`src/rtl/multicycle_control_fsm_pkg.sv`:
```
// riscv_ctrl_pkg: opcodes, control encodings, state type and per-state strobe decode
package riscv_ctrl_pkg;
  localparam logic [6:0] OP_R = 7'b0110011;
  localparam logic [6:0] OP_I = 7'b0010011;
  localparam logic [6:0] OP_LOAD = 7'b0000011;
  localparam logic [6:0] OP_S = 7'b0100011;
  localparam logic [6:0] OP_SB = 7'b1100011;
  localparam logic [1:0] ALUOP_ADD = 2'b00;
  localparam logic [1:0] ALUOP_SUB = 2'b01;
  localparam logic [1:0] ALUOP_FUNCT = 2'b10;
  localparam logic [1:0] SRCB_RS2 = 2'b00;
  localparam logic [1:0] SRCB_FOUR = 2'b01;
  localparam logic [1:0] SRCB_IMM = 2'b10;
  typedef enum logic [3:0] {
    RST, FETCH, DECODE, EXEC_R, EXEC_I, ADDR, MEM_RD, MEM_WR, WB_ALU, WB_MEM, BRANCH, TRAP
  } state_t;
  typedef struct packed {
    logic mem_req;
    logic iord;
    logic alu_src_a;
    logic [1:0] alu_src_b;
    logic [1:0] alu_op;
    logic mem_read;
    logic mem_write;
    logic reg_to_mem;
    logic mem_to_reg;
    logic reg_write;
    logic branch;
  } ctrl_t;
  function automatic ctrl_t decode(state_t s);
    ctrl_t c;
    c = '0;
    case (s)
      FETCH: begin
        c.mem_req = 1'b1;
        c.mem_read = 1'b1;
        c.alu_src_b = SRCB_FOUR;
        c.alu_op = ALUOP_ADD;
      end
      DECODE: c.alu_src_b = SRCB_IMM;
      EXEC_R: begin
        c.alu_src_a = 1'b1;
        c.alu_src_b = SRCB_RS2;
        c.alu_op = ALUOP_FUNCT;
      end
      EXEC_I: begin
        c.alu_src_a = 1'b1;
        c.alu_src_b = SRCB_IMM;
        c.alu_op = ALUOP_FUNCT;
      end
      ADDR: begin
        c.alu_src_a = 1'b1;
        c.alu_src_b = SRCB_IMM;
      end
      MEM_RD: begin
        c.mem_req = 1'b1;
        c.mem_read = 1'b1;
        c.iord = 1'b1;
      end
      MEM_WR: begin
        c.mem_req = 1'b1;
        c.mem_write = 1'b1;
        c.iord = 1'b1;
        c.reg_to_mem = 1'b1;
      end
      WB_ALU: c.reg_write = 1'b1;
      WB_MEM: begin
        c.reg_write = 1'b1;
        c.mem_to_reg = 1'b1;
      end
      BRANCH: begin
        c.alu_src_a = 1'b1;
        c.alu_op = ALUOP_SUB;
        c.branch = 1'b1;
      end
      default: ;
    endcase
    return c;
  endfunction
endpackage

```
`src/rtl/multicycle_control_fsm_if.sv`:
```
// multicycle_control_fsm_if: controller <-> datapath/memory signal bundle
interface multicycle_control_fsm_if #(parameter int RET_W = 32);
  logic [6:0] Opcode;
  logic mem_ready;
  logic mem_req;
  logic IorD;
  logic IRWrite;
  logic PCWrite;
  logic Branch;
  logic ALUSrcA;
  logic [1:0] ALUSrcB;
  logic [1:0] ALUOp;
  logic MemRead;
  logic MemWrite;
  logic RegtoMem;
  logic MemtoReg;
  logic RegWrite;
  logic illegal;
  logic timeout;
  logic [RET_W-1:0] retired;
  modport master (
    input Opcode, mem_ready,
    output mem_req, IorD, IRWrite, PCWrite, Branch, ALUSrcA, ALUSrcB, ALUOp,
    output MemRead, MemWrite, RegtoMem, MemtoReg, RegWrite, illegal, timeout, retired
  );
  modport slave (
    output Opcode, mem_ready,
    input mem_req, IorD, IRWrite, PCWrite, Branch, ALUSrcA, ALUSrcB, ALUOp,
    input MemRead, MemWrite, RegtoMem, MemtoReg, RegWrite, illegal, timeout, retired
  );
endinterface

```
`src/rtl/multicycle_control_fsm_timeout.sv`:
```
// ctrl_mem_timeout: memory wait counter flagging the last permitted wait cycle
module ctrl_mem_timeout #(parameter int MEM_TIMEOUT = 16) (
  input logic clk,
  input logic rst,
  input logic clr_i,
  input logic en_i,
  output logic expired_o
);
  localparam int CW = $clog2(MEM_TIMEOUT);
  logic [CW-1:0] cnt_q;
  always_ff @(posedge clk) begin
    if (rst || clr_i) cnt_q <= '0;
    else if (en_i) cnt_q <= cnt_q + 1'b1;
  end
  assign expired_o = cnt_q == CW'(MEM_TIMEOUT - 1);
endmodule

```
`src/rtl/multicycle_control_fsm.sv`:
```
// multicycle_control_fsm: RV32 multi-cycle sequencer with memory handshake, timeout trap and retire count
module multicycle_control_fsm
  import riscv_ctrl_pkg::*;
#(
  parameter int MEM_TIMEOUT = 16,
  parameter int RET_W = 32
) (
  input logic clk,
  input logic reset,
  multicycle_control_fsm_if.master bus
);
  state_t state_q, state_d;
  ctrl_t ctrl_q;
  logic store_q, illegal_q, timeout_q;
  logic [RET_W-1:0] retired_q;
  logic mem_wait, expired, to_trap, retire;
  assign mem_wait = state_q inside {FETCH, MEM_RD, MEM_WR};
  assign to_trap = mem_wait && !bus.mem_ready && expired;
  assign retire = (state_q inside {WB_ALU, WB_MEM, BRANCH}) || (state_q == MEM_WR && bus.mem_ready);
  always_comb begin
    state_d = state_q;
    case (state_q)
      RST: state_d = FETCH;
      FETCH: state_d = bus.mem_ready ? DECODE : expired ? TRAP : FETCH;
      DECODE: state_d = bus.Opcode == OP_R ? EXEC_R :
                        bus.Opcode == OP_I ? EXEC_I :
                        (bus.Opcode == OP_LOAD || bus.Opcode == OP_S) ? ADDR :
                        bus.Opcode == OP_SB ? BRANCH : TRAP;
      EXEC_R, EXEC_I: state_d = WB_ALU;
      ADDR: state_d = store_q ? MEM_WR : MEM_RD;
      MEM_RD: state_d = bus.mem_ready ? WB_MEM : expired ? TRAP : MEM_RD;
      MEM_WR: state_d = bus.mem_ready ? FETCH : expired ? TRAP : MEM_WR;
      WB_ALU, WB_MEM, BRANCH: state_d = FETCH;
      default: state_d = TRAP;
    endcase
  end
  ctrl_mem_timeout #(.MEM_TIMEOUT(MEM_TIMEOUT)) u_timeout (
    .clk(clk),
    .rst(reset),
    .clr_i(state_d != state_q),
    .en_i(mem_wait && !bus.mem_ready),
    .expired_o(expired)
  );
  always_ff @(posedge clk) begin
    if (reset) begin
      state_q <= RST;
      ctrl_q <= '0;
      store_q <= 1'b0;
      illegal_q <= 1'b0;
      timeout_q <= 1'b0;
      retired_q <= '0;
    end else begin
      state_q <= state_d;
      ctrl_q <= decode(state_d);
      if (state_q == DECODE) store_q <= bus.Opcode == OP_S;
      illegal_q <= illegal_q | (state_d == TRAP);
      timeout_q <= timeout_q | to_trap;
      retired_q <= retired_q + RET_W'(retire);
    end
  end
  assign bus.mem_req = ctrl_q.mem_req;
  assign bus.IorD = ctrl_q.iord;
  assign bus.IRWrite = state_q == FETCH && bus.mem_ready;
  assign bus.PCWrite = state_q == FETCH && bus.mem_ready;
  assign bus.Branch = ctrl_q.branch;
  assign bus.ALUSrcA = ctrl_q.alu_src_a;
  assign bus.ALUSrcB = ctrl_q.alu_src_b;
  assign bus.ALUOp = ctrl_q.alu_op;
  assign bus.MemRead = ctrl_q.mem_read;
  assign bus.MemWrite = ctrl_q.mem_write;
  assign bus.RegtoMem = ctrl_q.reg_to_mem;
  assign bus.MemtoReg = ctrl_q.mem_to_reg;
  assign bus.RegWrite = ctrl_q.reg_write;
  assign bus.illegal = illegal_q;
  assign bus.timeout = timeout_q;
  assign bus.retired = retired_q;
endmodule

```
`src/flat_wrapper.sv`:
```
// flat-port wrapper written by rule: the top's interface ports become plain ports
module multicycle_control_fsm_flat import riscv_ctrl_pkg::*;
#(
  parameter int MEM_TIMEOUT = 16,
  parameter int RET_W = 32
)
  (clk, reset, bus_Opcode, bus_mem_ready, bus_mem_req, bus_IorD, bus_IRWrite, bus_PCWrite, bus_Branch, bus_ALUSrcA, bus_ALUSrcB, bus_ALUOp, bus_MemRead, bus_MemWrite, bus_RegtoMem, bus_MemtoReg, bus_RegWrite, bus_illegal, bus_timeout, bus_retired);
  multicycle_control_fsm_if #(.RET_W(RET_W)) bus_i ();
  input logic clk;
  input logic reset;
  input wire logic [$bits(bus_i.Opcode)-1:0] bus_Opcode;
  input wire logic [$bits(bus_i.mem_ready)-1:0] bus_mem_ready;
  output wire logic [$bits(bus_i.mem_req)-1:0] bus_mem_req;
  output wire logic [$bits(bus_i.IorD)-1:0] bus_IorD;
  output wire logic [$bits(bus_i.IRWrite)-1:0] bus_IRWrite;
  output wire logic [$bits(bus_i.PCWrite)-1:0] bus_PCWrite;
  output wire logic [$bits(bus_i.Branch)-1:0] bus_Branch;
  output wire logic [$bits(bus_i.ALUSrcA)-1:0] bus_ALUSrcA;
  output wire logic [$bits(bus_i.ALUSrcB)-1:0] bus_ALUSrcB;
  output wire logic [$bits(bus_i.ALUOp)-1:0] bus_ALUOp;
  output wire logic [$bits(bus_i.MemRead)-1:0] bus_MemRead;
  output wire logic [$bits(bus_i.MemWrite)-1:0] bus_MemWrite;
  output wire logic [$bits(bus_i.RegtoMem)-1:0] bus_RegtoMem;
  output wire logic [$bits(bus_i.MemtoReg)-1:0] bus_MemtoReg;
  output wire logic [$bits(bus_i.RegWrite)-1:0] bus_RegWrite;
  output wire logic [$bits(bus_i.illegal)-1:0] bus_illegal;
  output wire logic [$bits(bus_i.timeout)-1:0] bus_timeout;
  output wire logic [$bits(bus_i.retired)-1:0] bus_retired;
  assign bus_i.Opcode = bus_Opcode;
  assign bus_i.mem_ready = bus_mem_ready;
  assign bus_mem_req = bus_i.mem_req;
  assign bus_IorD = bus_i.IorD;
  assign bus_IRWrite = bus_i.IRWrite;
  assign bus_PCWrite = bus_i.PCWrite;
  assign bus_Branch = bus_i.Branch;
  assign bus_ALUSrcA = bus_i.ALUSrcA;
  assign bus_ALUSrcB = bus_i.ALUSrcB;
  assign bus_ALUOp = bus_i.ALUOp;
  assign bus_MemRead = bus_i.MemRead;
  assign bus_MemWrite = bus_i.MemWrite;
  assign bus_RegtoMem = bus_i.RegtoMem;
  assign bus_MemtoReg = bus_i.MemtoReg;
  assign bus_RegWrite = bus_i.RegWrite;
  assign bus_illegal = bus_i.illegal;
  assign bus_timeout = bus_i.timeout;
  assign bus_retired = bus_i.retired;
  multicycle_control_fsm #(.MEM_TIMEOUT(MEM_TIMEOUT), .RET_W(RET_W)) u_core (.clk(clk), .reset(reset), .bus(bus_i));
endmodule
```
`config.mk`:
```
export PLATFORM = asap7
export DESIGN_NAME = multicycle_control_fsm_flat
export DESIGN_NICKNAME = d
export VERILOG_FILES = /design/src/rtl/multicycle_control_fsm_pkg.sv /design/src/rtl/multicycle_control_fsm_if.sv /design/src/rtl/multicycle_control_fsm_timeout.sv /design/src/rtl/multicycle_control_fsm.sv /design/src/flat_wrapper.sv
export SDC_FILE = /design/constraint.sdc
export NUM_CORES = 1
export LEC_CHECK = 0
export ABC_AREA = 1
export BUFFER_PORTS_ARGS = -buffer_cell BUFx2_ASAP7_75t_R
export CAP_MARGIN = 25
export CORE_UTILIZATION = 35
export CORNER = WC
export DETAILED_ROUTE_END_ITERATION = 6
export GPL_ROUTABILITY_DRIVEN = 0
export HOLD_SLACK_MARGIN = 6.0
export SYNTH_ARGS = -nofsm -noshare
export SYNTH_HDL_FRONTEND = slang
export SYNTH_HIERARCHICAL = 1
export SYNTH_MINIMUM_KEEP_SIZE = 0
export SYNTH_SLANG_ARGS = --single-unit
```
`constraint.sdc`:
```
# times in ps, capacitances in fF
create_clock -name clk -period 700 [get_ports clk]
set_input_delay 35 -clock clk [delete_from_list [all_inputs] [get_ports clk]]
set_output_delay 35 -clock clk [all_outputs]
set_load 1 [all_outputs]
```
==> results by group, run 1 <==
Synth
  • Post-synth top area share: 35.7%
  • Post-Synthesis Net Count: 387
  • Post-Synthesis Cells: 377
  • Sequential element share of the synthesized area: 35.7%
  • Yosys reg bits: 55
  • Synth area leader: DFFHQNx1
  • Number of distinct library cells after synthesis: 36
  • Synth warn: 34
  • Mapped cell area: 45.0 um^2
  • Post-synthesis area per instance: 0.119 um^2
  • Ranking of synthesized cells by area: DFFHQNx1, INVx1, AND3x1

Layout
  • Register Area: 16.0 um^2
  • Final core occ: 41.4%
  • Share of layout cells above drive strength 1: 30.3%
  • Fill count: 674
  • Final #Nets: 445
  • Most common cell after layout, fill and taps aside: INVx1
  • ANT cells: 0
  • Most frequent cells in the layout: INVx1, BUFx2, DFFHQNx1
  • Area delta synth->final: 15.1%
  • Multi-input logic area: 24.5 um^2

Drt
  • Drt first pass iters: 2
  • Final ANT Viol Nets: 0
  • DRT iter0 DRCs: 25
  • DR WL/cell: 1.59 um
  • Via count: 3132
  • Vias/cell: 6.05
  • M4 wire len: 55 um
  • M2 Wirelength: 364 um
  • Routed WL: 825 um
  • Wire length on M3: 384 um
  • DRC: 0

STA
  • # setup viols final: 0
  • Fmax: 1.71 GHz
  • Fin. Hold Viols: 0
  • Fin Setup TNS: 0 ps
  • Fin crit period: 585 ps
  • Actual slew at the worst max-slew pin: 210 ps
  • Final clock skew: 6.18 ps
  • RSZ-0062 raised after global routing: no
  • Slew margin rel.: 34.3%
  • Tcrit/Tclk final: 83.6%
  • Max Transition Viols Final: 0

Placed design
  • Port bufs: 58
  • Post-DP HPWL: 657 um

Clock network
  • CTS H-tree depth: 2
  • TritonCTS Buffers: 5
  • TritonCTS clock tree: done
  • Setup Buffers After CTS: 0
  • Clk sinks: 55
  • Clk Latency, worst-skew pair: 86 ps
  • Root Driver: BUFx4
  • Maximum clock path buffer count: 2
  • Clock-pin slew on the worst setup and hold paths: 47 ps

Run
  • Maxcap violations: 0

Floorplan
  • Starting Density: 36.0%
  • Rows: 41
  • Io pins: 59
  • Core box area: 125 um^2
  • Die W: 13.3 um
  • Die area: 178 um^2
  • Die height: 13.3 um

GRT
  • Vias in the first global route: 2944
  • First-pass GRT wire length: 1360 um
  • GRT overflow: 0
  • Pin count of the biggest net entering global routing: 23
  • Gr usage total: 5.81%

Worst setup path
  • Critical path capture point type: register
  • Crit-path max FO: 7
  • Critical Path AT: 658 ps
  • Worst endpoint required time: 773 ps
  • Startpoint types: register
  • CP Class: register to register

Pwr
  • Sw Ratio: 28.5%
  • Flop pwr share: 55.3%
  • Peak VDD IR: 1.64 mV
  • PwrDens: 2740 nW/um^2
  • Combinational share of power: 18.1%
  • Clock share of power: 26.6%
  • Leak Pwr: 0.664 uW
  • P_int: 101 uW
  • NetSw: 40.4 uW

Outcome
  • Outcome: complete, no violations

Worst hold path
  • Min-delay worst type: input port to register
-- final timing paths --
| kind | slack (ps) | to | cells after the start | from |
|---|---|---|---|---|
| hold / removal | 18 | u_core/store_q | 5 | bus_Opcode[5] |
| setup reg to reg | 115 | u_core/u_timeout/cnt_q[0] | 14 | u_core/u_timeout/cnt_q[1] |
| setup / recovery | 115 | u_core/u_timeout/cnt_q[0] | 14 | u_core/u_timeout/cnt_q[1] |
| hold reg to reg | 88 | u_core/bus.retired[28] | 1 | u_core/bus.retired[28] |
-- routing by layer --
| layer | up-vias | part of all wire, % | GRT usage, % |
|---|---|---|---|
| M7 | - | 0 | 0 |
| M1 | 1316 | - | - |
| M4 | 30 | 6.7 | 1.90 |
| M6 | 0 | 0 | 0 |
| M5 | 0 | 2.5 | 1.58 |
| M3 | 129 | 47 | 11.2 |
| M2 | 1657 | 44 | 13.8 |
-- metrics by stage --
step                std cells  hold WS (ps)  cell area (um^2)  setup WS (ps)  power (uW)
CTS                       518          13.6              51.7            114         143
detailed placement        509          89.1              50.9            114         108
global placement          509          88.2              50.9            119         108
global route              518          19.4              51.7           94.2         147
floorplan                 377          36.1              45.0            142         104
finish                    518          18.0              51.7            115         142
-- what timing repair did --
| action | 4_1_cts | 5_1_grt |
|---|---|---|
| hold buffers | 1 | 0 |
| gates resized for setup | 0 | 0 |
| hold endpoints to repair | 1 | 0 |
-- cell usage after synthesis --
master	count
AO22x1	1
AND4x2	2
BUFx2	7
NAND2x1	27
XOR2x2	2
OR3x1	4
AO21x1	14
INVx4	1
AND3x2	4
OAI21x1	11
OA211x2	1
AND4x1	4
OR4x1	3
AOI21x1	19
BUFx6f	2
XOR2x1	1
OA21x2	19
NAND3x2	1
INVx3	1
NOR3x1	4
NOR2x1	34
AOI211x1	4
NAND3x1	9
AND2x2	19
INVx2	3
NOR2x2	3
AND2x4	2
AND3x1	35
OR2x2	1
NAND2x2	4
AOI221x1	2
INVx1	75
DFFHQNx1	55
OAI22x1	1
AND5x1	1
OR2x6	1
-- power by group through the flow --
stage | combinational (uW) | clock, uW | sequential (uW)
3_3_place_gp | 25.7 | 0 | 81.8
2_1_floorplan | 22.7 | 0 | 80.8
4_1_cts | 25.9 | 39.0 | 78.5
5_1_grt | 27.3 | 40.8 | 78.7
3_5_place_dp | 25.8 | 0 | 81.8
6_report | 25.7 | 37.7 | 78.5
-- area by class of cell --
class                   count  share of cell area [%]
inverters                  80                    6.99
well taps                  82                    4.62
repair buffers             60                    8.48
multi-input cells         233                    47.3
clock inverters             2                   0.366
clock buffers               6                    1.21
flip-flops and latches     55                    31.0
-- flip-flops by register name, summed over array words and instances (netlist names) --
signal and flops:
u_core/bus.retired 32, u_core/bus.MemWrite 1, u_core/bus.ALUOp 2, u_core/bus.IorD 1, u_core/bus.mem_req 1, u_core/bus.RegWrite 1, u_core/bus.MemtoReg 1, u_core/bus.illegal 1
u_core/state_q 4, u_core/bus.MemRead 1, u_core/bus.ALUSrcA 1, u_core/bus.Branch 1, u_core/bus.ALUSrcB 2, u_core/bus.timeout 1, u_core/u_timeout/cnt_q 4, u_core/store_q 1
-- kinds of logic after synthesis --
family / count (synthesis) / share of synthesized area [%]
buffers and inverters: 89 / 9.83
XOR/XNOR: 3 / 1.10
flip-flops: 55 / 35.7
AO/OA/AOI/OAI: 72 / 18.2
AND/OR/NAND/NOR: 158 / 35.2
-- critical path: stages (launching register included) --
cell and delay, ps:
DFFHQNx1 105, NOR2x2 31, AND3x1 53, NOR2x1 28, OR3x1 59, NAND2x1 24
NOR2x1 27, NAND2x2 35, INVx1 37, AOI221x1 31, NAND2x1 20, OR2x6 45
INVx4 16, OA21x2 33, AND2x4 26
No activity file was read; power rests on OpenSTA's default activity.
==> inputs of run 2 (changes only) <==
ABC_AREA = 0   (was 1)
clock period = 470 ps   (was 700 ps; I/O delays follow)
==> results by group, run 2 <==
Worst setup path
  • Crit path launch: u_core/u_timeout/cnt_q[0]
  • Worst flop-to-flop path startpoint: u_core/u_timeout/cnt_q[0]
  • Worst R2R Path Depth: 11 (-3)
  • Slowest stage delay, CP: 87 ps (-19 ps)
  • CP Class: register to register
  • Crit-path cells: OR3x1, NOR2x1, NOR2x1, AO21x1, AND2x2, OA211x2, XNOR2x2, OR4x1, NOR2x1, OA21x2, OA21x2
  • Crit-path max FO: 4 (-3)
  • Worst endpoint required time: 541 ps (-232 ps)
  • Crit path buf inv count: 0 (-2)
  • Reg2Reg Setup Slack: -70 ps (-185 ps)
  • Slowest CP cell: DFFHQNx1
  • Worst path depth: 11 (-3)
  • Startpoint types: register
  • Critical Path AT: 611 ps (-47 ps)
  • Critical path capture point type: register
  • Critical R2R Capture: u_core/u_timeout/cnt_q[0]
  • Top cell by count, worst path: NOR2x1
  • Family with the most delay on the worst path: simple AND/OR/NAND/NOR gates
  • CP Capture Point: u_core/u_timeout/cnt_q[0]

Pwr
  • Clock share of power: 33.4% (+6.8 points)
  • Flop pwr share: 52.2% (-3.1 points)
  • Leak Pwr: 0.774 uW (+17%)
  • Overall power: 217 uW (+53%)
  • Combinational share of power: 14.5% (-3.6 points)
  • Sw Ratio: 23.2% (-5.3 points)
  • Peak VDD IR: 2.16 mV (+32%)
  • P_int: 165 uW (+64%)
  • NetSw: 50.3 uW (+24%)
  • PwrDens: 4060 nW/um^2 (+48%)

Clock network
  • Clk sinks: 55 (unchanged)
  • Maximum clock path buffer count: 2 (unchanged)
  • Clock-pin slew on the worst setup and hold paths: 43 ps (-4 ps)
  • Root Driver: BUFx4
  • TritonCTS clock tree: done
  • Clk Latency, worst-skew pair: 87 ps (about the same)
  • CTS H-tree depth: 2 (unchanged)
  • TritonCTS Buffers: 5 (unchanged)

Synth
  • Async SR Flop Fraction: 0% (unchanged)
  • Yosys reg bits: 55 (unchanged)
  • Mapped cell area: 41.1 um^2 (-8.7%)
  • Post-Synthesis Cells: 331 (-12%)
  • Post-synth top area share: 39.1% (+3.4 points)
  • Sequential element share of the synthesized area: 39.1% (+3.4 points)
  • Synth warn: 34 (unchanged)
  • Ranking of synthesized cells by area: DFFHQNx1, INVx1, XNOR2x2
  • Most frequent cell after synthesis: INVx1
  • Number of distinct library cells after synthesis: 33 (-8.3%)
  • Top cells by count, synth: INVx1, DFFHQNx1, OR3x1
  • Main synth FF type: DFFHQNx1
  • Post-Synthesis Net Count: 341 (-12%)
  • Post-synthesis area per instance: 0.124 um^2 (+4.0%)
  • Synth area leader: DFFHQNx1

STA
  • Max Transition Viols Final: 0 (unchanged)
  • Fin Setup TNS: -800 ps (-800 ps)
  • Final clock skew: 6.29 ps (+0.105 ps)
  • Fin crit period: 540 ps (-45.3 ps)
  • # setup viols final: 25 (+25)
  • Slew margin rel.: 43.2% (+8.9 points)
  • Fin. Hold Viols: 0 (unchanged)
  • Fmax: 1.85 GHz (+8.4%)
  • Tcrit/Tclk final: 115% (+31 points)
  • RSZ-0062 raised after global routing: yes
  • Actual slew at the worst max-slew pin: 182 ps (-28.4 ps)
  • Setup WS post-layout: -69.8 ps (-185 ps)

Placed design
  • Post-DP HPWL: 606 um (-7.7%)
  • Placed instance area: 50.5 um^2 (-0.72%)
  • Setup WS pre-CTS: -72.9 ps (-187 ps)
  • Port bufs: 58 (unchanged)
  • # placed instances: 507 (-0.39%)

Floorplan
  • Die height: 12.8 um (-3.8%)
  • Die W: 12.8 um (-3.8%)
  • Core box area: 114 um^2 (-9.0%)
  • Starting Density: 36.1% (+0.12 points)
  • Rows: 39 (-4.9%)
  • Die area: 165 um^2 (-7.4%)
  • Io pins: 59 (unchanged)

GRT
  • First-pass GRT wire length: 1320 um (-2.7%)
  • Gr usage total: 6.07% (+0.26 points)
  • Pin count of the biggest net entering global routing: 34 (+48%)
  • Vias in the first global route: 3050 (+3.6%)
  • GRT overflow: 0 (unchanged)

Layout
  • Share of layout cells above drive strength 1: 47.0% (+17 points)
  • Most common cell after layout, fill and taps aside: BUFx2
  • Most frequent cells in the layout: BUFx2, INVx1, DFFHQNx1
  • Area delta synth->final: 29.9%
  • ANT cells: 0 (unchanged)
  • Design Area, Final: 53.3 um^2 (+3.1%)
  • Fill count: 608 (-9.8%)
  • Final #Nets: 462 (+3.8%)
  • Final Instance Count excl. Fillers: 531 (+2.5%)
  • Largest register FFs: 32 (unchanged)

Outcome
  • Failing checks: setup timing
  • Outcome: finished, violations left

Drt
  • Final ANT Viol Nets: 0 (unchanged)
  • Drt first pass iters: 2 (unchanged)
  • Vias/cell: 5.81 (-4.0%)
  • Via count: 3083 (-1.6%)
  • DR WL/cell: 1.50 um (-5.9%)
  • DRC: 0 (unchanged)
  • Routed WL: 796 um (-3.5%)
  • DRT iter0 DRCs: 54 (+120%)

Worst hold path
  • Min-delay worst type: input port to register

Run
  • Maxcap violations: 0 (unchanged)
[run 2: layer usage]
| layer | vias up | global-route usage [%] | wire [um] |
|---|---|---|---|
| M7 | - | 0 | 0 |
| M6 | 0 | 0 | 0 |
| M5 | 0 | 1.91 | 24 |
| M4 | 32 | 2.40 | 75 |
| M3 | 127 | 12.3 | 386 |
| M2 | 1603 | 12.9 | 310 |
| M1 | 1321 | - | - |
[run 2: power groups by stage]
stage	clock network [uW]	logic [uW]	registers [uW]
after floorplan	0	21.2	118
after global placement	0	29.4	118
after detailed placement	0	29.5	118
after CTS	73.8	30.9	113
after global routing	76.0	33.0	113
final	72.2	31.3	113
[run 2: worst min path at each step]
stage | slack [ps] | startpoint | to | cells after the start
after floorplan | 48 | reset | u_core/u_timeout/cnt_q[3] | 2
after global placement | 93 | bus_Opcode[4] | u_core/store_q | 4
after detailed placement | 93 | bus_Opcode[4] | u_core/store_q | 4
after CTS | 9 | bus_Opcode[5] | u_core/store_q | 5
after global routing | 11 | bus_mem_ready | u_core/bus.ALUSrcB[1] | 3
final | 12 | bus_Opcode[5] | u_core/store_q | 5
[run 2: final cells by class]
| type | count | area, um^2 | share of cell area, % |
|---|---|---|---|
| multi-input combinational | 195 | 21.0 | 39.3 |
| sequential | 55 | 16.0 | 30.1 |
| timing repair buffer | 133 | 10.1 | 19.0 |
| inverter | 62 | 2.76 | 5.17 |
| tap | 78 | 2.27 | 4.26 |
| clock buffer | 8 | 1.18 | 2.21 |
[run 2: cell families (layout without fill, tap and decap cells)]
family / Yosys count / in the layout / share of synthesized area, %
compound gates: 59 / 59 / 16.7
xor+xnor: 18 / 18 / 7.10
buf+inv: 82 / 203 / 10.7
flops: 55 / 55 / 39.1
simple gates: 117 / 118 / 26.5
[run 2: repair_timing]
action                                 4_1_cts  5_1_grt
gates resized for setup                     10        9
gates cloned                                 1        0
endpoints found under the hold margin        1        0
pin swaps                                   16        8
setup endpoints to repair                   27       28
setup buffers                                9        7
hold buffers                                 1        0
[run 2: stage by stage]
stage	util (%)	hold WS, ps
after floorplan	-	47.9
after global placement	44.4	93.5
after detailed placement	44.4	93.4
after CTS	46.4	8.92
after global routing	46.9	11.3
final	46.9	11.9
[run 2: worst register-to-register path, stage delays in order, from the launching register on]
cell and delay [ps]:
DFFHQNx1 87, OR3x1 56, NOR2x1 32, NOR2x1 33, AO21x1 37, AND2x2 29, OA211x2 55, XNOR2x2 41
OR4x1 54, NOR2x1 29, OA21x2 42, OA21x2 30
==> inputs of run 3 (changes only) <==
clock period = 695 ps   (was 470 ps; I/O delays follow)
==> results by group, run 3 (synthesis results as in run 2) <==
STA
  • Final clock skew: 7.16 ps (+0.875 ps)
  • Tcrit/Tclk final: 89.6% (-25 points)
  • Slew margin rel.: 34.7% (-8.5 points)
  • Fin Setup TNS: 0 ps (+800 ps)
  • RSZ-0062 raised after global routing: no
  • Fin crit period: 622 ps (+82.7 ps)
  • Fmax: 1.61 GHz (-13%)
  • # setup viols final: 0 (-100%)
  • Fin. Hold Viols: 0 (unchanged)
  • Actual slew at the worst max-slew pin: 209 ps (+27.1 ps)
  • Max Transition Viols Final: 0 (unchanged)

Clock network
  • Clk Latency, worst-skew pair: 87 ps (about the same)
  • Maximum clock path buffer count: 2 (unchanged)
  • Root Driver: BUFx4
  • Clk sinks: 55 (unchanged)
  • TritonCTS Buffers: 5 (unchanged)
  • Setup Buffers After CTS: 0 (-9)
  • Clock-pin slew on the worst setup and hold paths: 49 ps (+5 ps)
  • Post-CTS Resized: 0 (-10)
  • TritonCTS clock tree: done
  • CTS H-tree depth: 2 (unchanged)

Drt
  • Via count: 2778 (-9.9%)
  • Final ANT Viol Nets: 0 (unchanged)
  • DR WL/cell: 1.53 um (+1.9%)
  • Vias/cell: 6.04 (+4.0%)
  • DRC: 0 (unchanged)
  • Routed WL: 703 um (-12%)
  • Drt first pass iters: 3 (+1)
  • DRT iter0 DRCs: 108 (+100%)

Layout
  • Largest register FFs: 32 (unchanged)
  • Fill count: 599 (-1.5%)
  • Register Area: 16.0 um^2 (unchanged)
  • Share of layout cells above drive strength 1: 36.4% (-11 points)
  • Final #Nets: 391 (-15%)
  • Multi-input logic area: 20.6 um^2 (-1.6%)
  • Final core occ: 41.4% (-5.5 points)
  • Most frequent cells in the layout: BUFx2, INVx1, DFFHQNx1
  • Area delta synth->final: 14.8%
  • Most common cell after layout, fill and taps aside: BUFx2
  • ANT cells: 0 (unchanged)

Worst hold path
  • Hold depth: 2 (-3)
  • Worst hold start: reset
  • Min-delay worst type: input port to register
  • Worst Hold End: u_core/bus.retired[26]

Worst setup path
  • Worst flop-to-flop path startpoint: u_core/u_timeout/cnt_q[0]
  • Critical path capture point type: register
  • Worst endpoint required time: 767 ps (+226 ps)
  • Crit-path max FO: 10 (+6)
  • CP Class: register to register
  • Critical Path AT: 694 ps (+83 ps)
  • Reg2Reg Setup Slack: 73 ps (+142 ps)
  • Startpoint types: register
  • Worst R2R Path Depth: 11 (unchanged)
  • Critical R2R Capture: u_core/u_timeout/cnt_q[0]

Run
  • Maxcap violations: 0 (unchanged)

Pwr
  • PwrDens: 2840 nW/um^2 (-30%)
  • Peak VDD IR: 1.39 mV (-36%)
  • Overall power: 134 uW (-38%)
  • Leak Pwr: 0.637 uW (-18%)

GRT
  • Pin count of the biggest net entering global routing: 21 (-38%)
  • First-pass GRT wire length: 1180 um (-10%)
  • Vias in the first global route: 2709 (-11%)
  • GRT overflow: 0 (unchanged)
  • Gr usage total: 5.44% (-0.63 points)

Placed design
  • Port bufs: 58 (unchanged)
  • Post-DP HPWL: 532 um (-12%)

Floorplan
  • Core box area: 114 um^2 (unchanged)
  • Die W: 12.8 um (unchanged)
  • Die area: 165 um^2 (unchanged)
  • Rows: 39 (unchanged)
  • Starting Density: 36.1% (unchanged)
  • Die height: 12.8 um (unchanged)
  • Io pins: 59 (unchanged)

Outcome
  • Outcome: complete, no violations
run 3: what timing repair did:
item	in CTS	in global routing
hold buffers	1	0
endpoints found under the hold margin	1	0
endpoints found under the setup margin	0	0
run 3: where the power goes:
group | total, uW | internal [uW] | switching, uW
Combinational | 16.8 | 7.62 | 8.68
Sequential | 76.9 | 75.6 | 1.14
Clock | 40.1 | 16.2 | 23.8
run 3: how the worst max path moves through the flow:
stage / cells past startpoint / endpoint / slack (ps) / start
3_3_place_gp: 11 / u_core/u_timeout/cnt_q[0] / 85 / u_core/u_timeout/cnt_q[0]
3_5_place_dp: 11 / u_core/u_timeout/cnt_q[0] / 76 / u_core/u_timeout/cnt_q[0]
6_report: 11 / u_core/u_timeout/cnt_q[0] / 73 / u_core/u_timeout/cnt_q[0]
2_1_floorplan: 12 / u_core/u_timeout/cnt_q[2] / 90 / u_core/u_timeout/cnt_q[0]
4_1_cts: 11 / u_core/u_timeout/cnt_q[0] / 72 / u_core/u_timeout/cnt_q[0]
5_1_grt: 11 / u_core/u_timeout/cnt_q[0] / 52 / u_core/u_timeout/cnt_q[0]
run 3: per-layer routing:
layer  track usage [%]  up-vias  wire length (um)
M5                1.83        0                23
M7                   0        -                 0
M3                10.5      121               334
M4                1.97       34                53
M2                12.3     1449               291
M6                   0        0                 0
M1                   -     1174                 -
run 3: per-stage QoR:
step,instance area [um^2],hold WS (ps),setup WS (ps),instances
floorplan,41.1,59.5,90.1,331
global placement,46.2,102,85.0,451
detailed placement,46.2,102,76.1,451
CTS,47.1,12.4,72.4,460
global route,47.1,14.9,52.0,460
finish,47.1,13.1,72.5,460
run 3: critical path: stages, from the launching register on:
cell and delay, ps:
DFFHQNx1 107, OR3x1 70, NOR2x1 38, NOR2x1 34, AO21x1 36, AND2x2 30, OA211x2 77, XNOR2x2 48
OR4x1 64, NOR2x1 30, OA21x2 41, OA21x2 31
run 3: final cells by class:
cell class | instances | share of cell area [%]
multi-input combinational | 194 | 43.7
clock inverter | 2 | 0.371
tap | 78 | 4.83
inverter | 62 | 5.78
clock buffer | 6 | 1.52
timing repair buffer | 63 | 9.74
sequential | 55 | 34.0
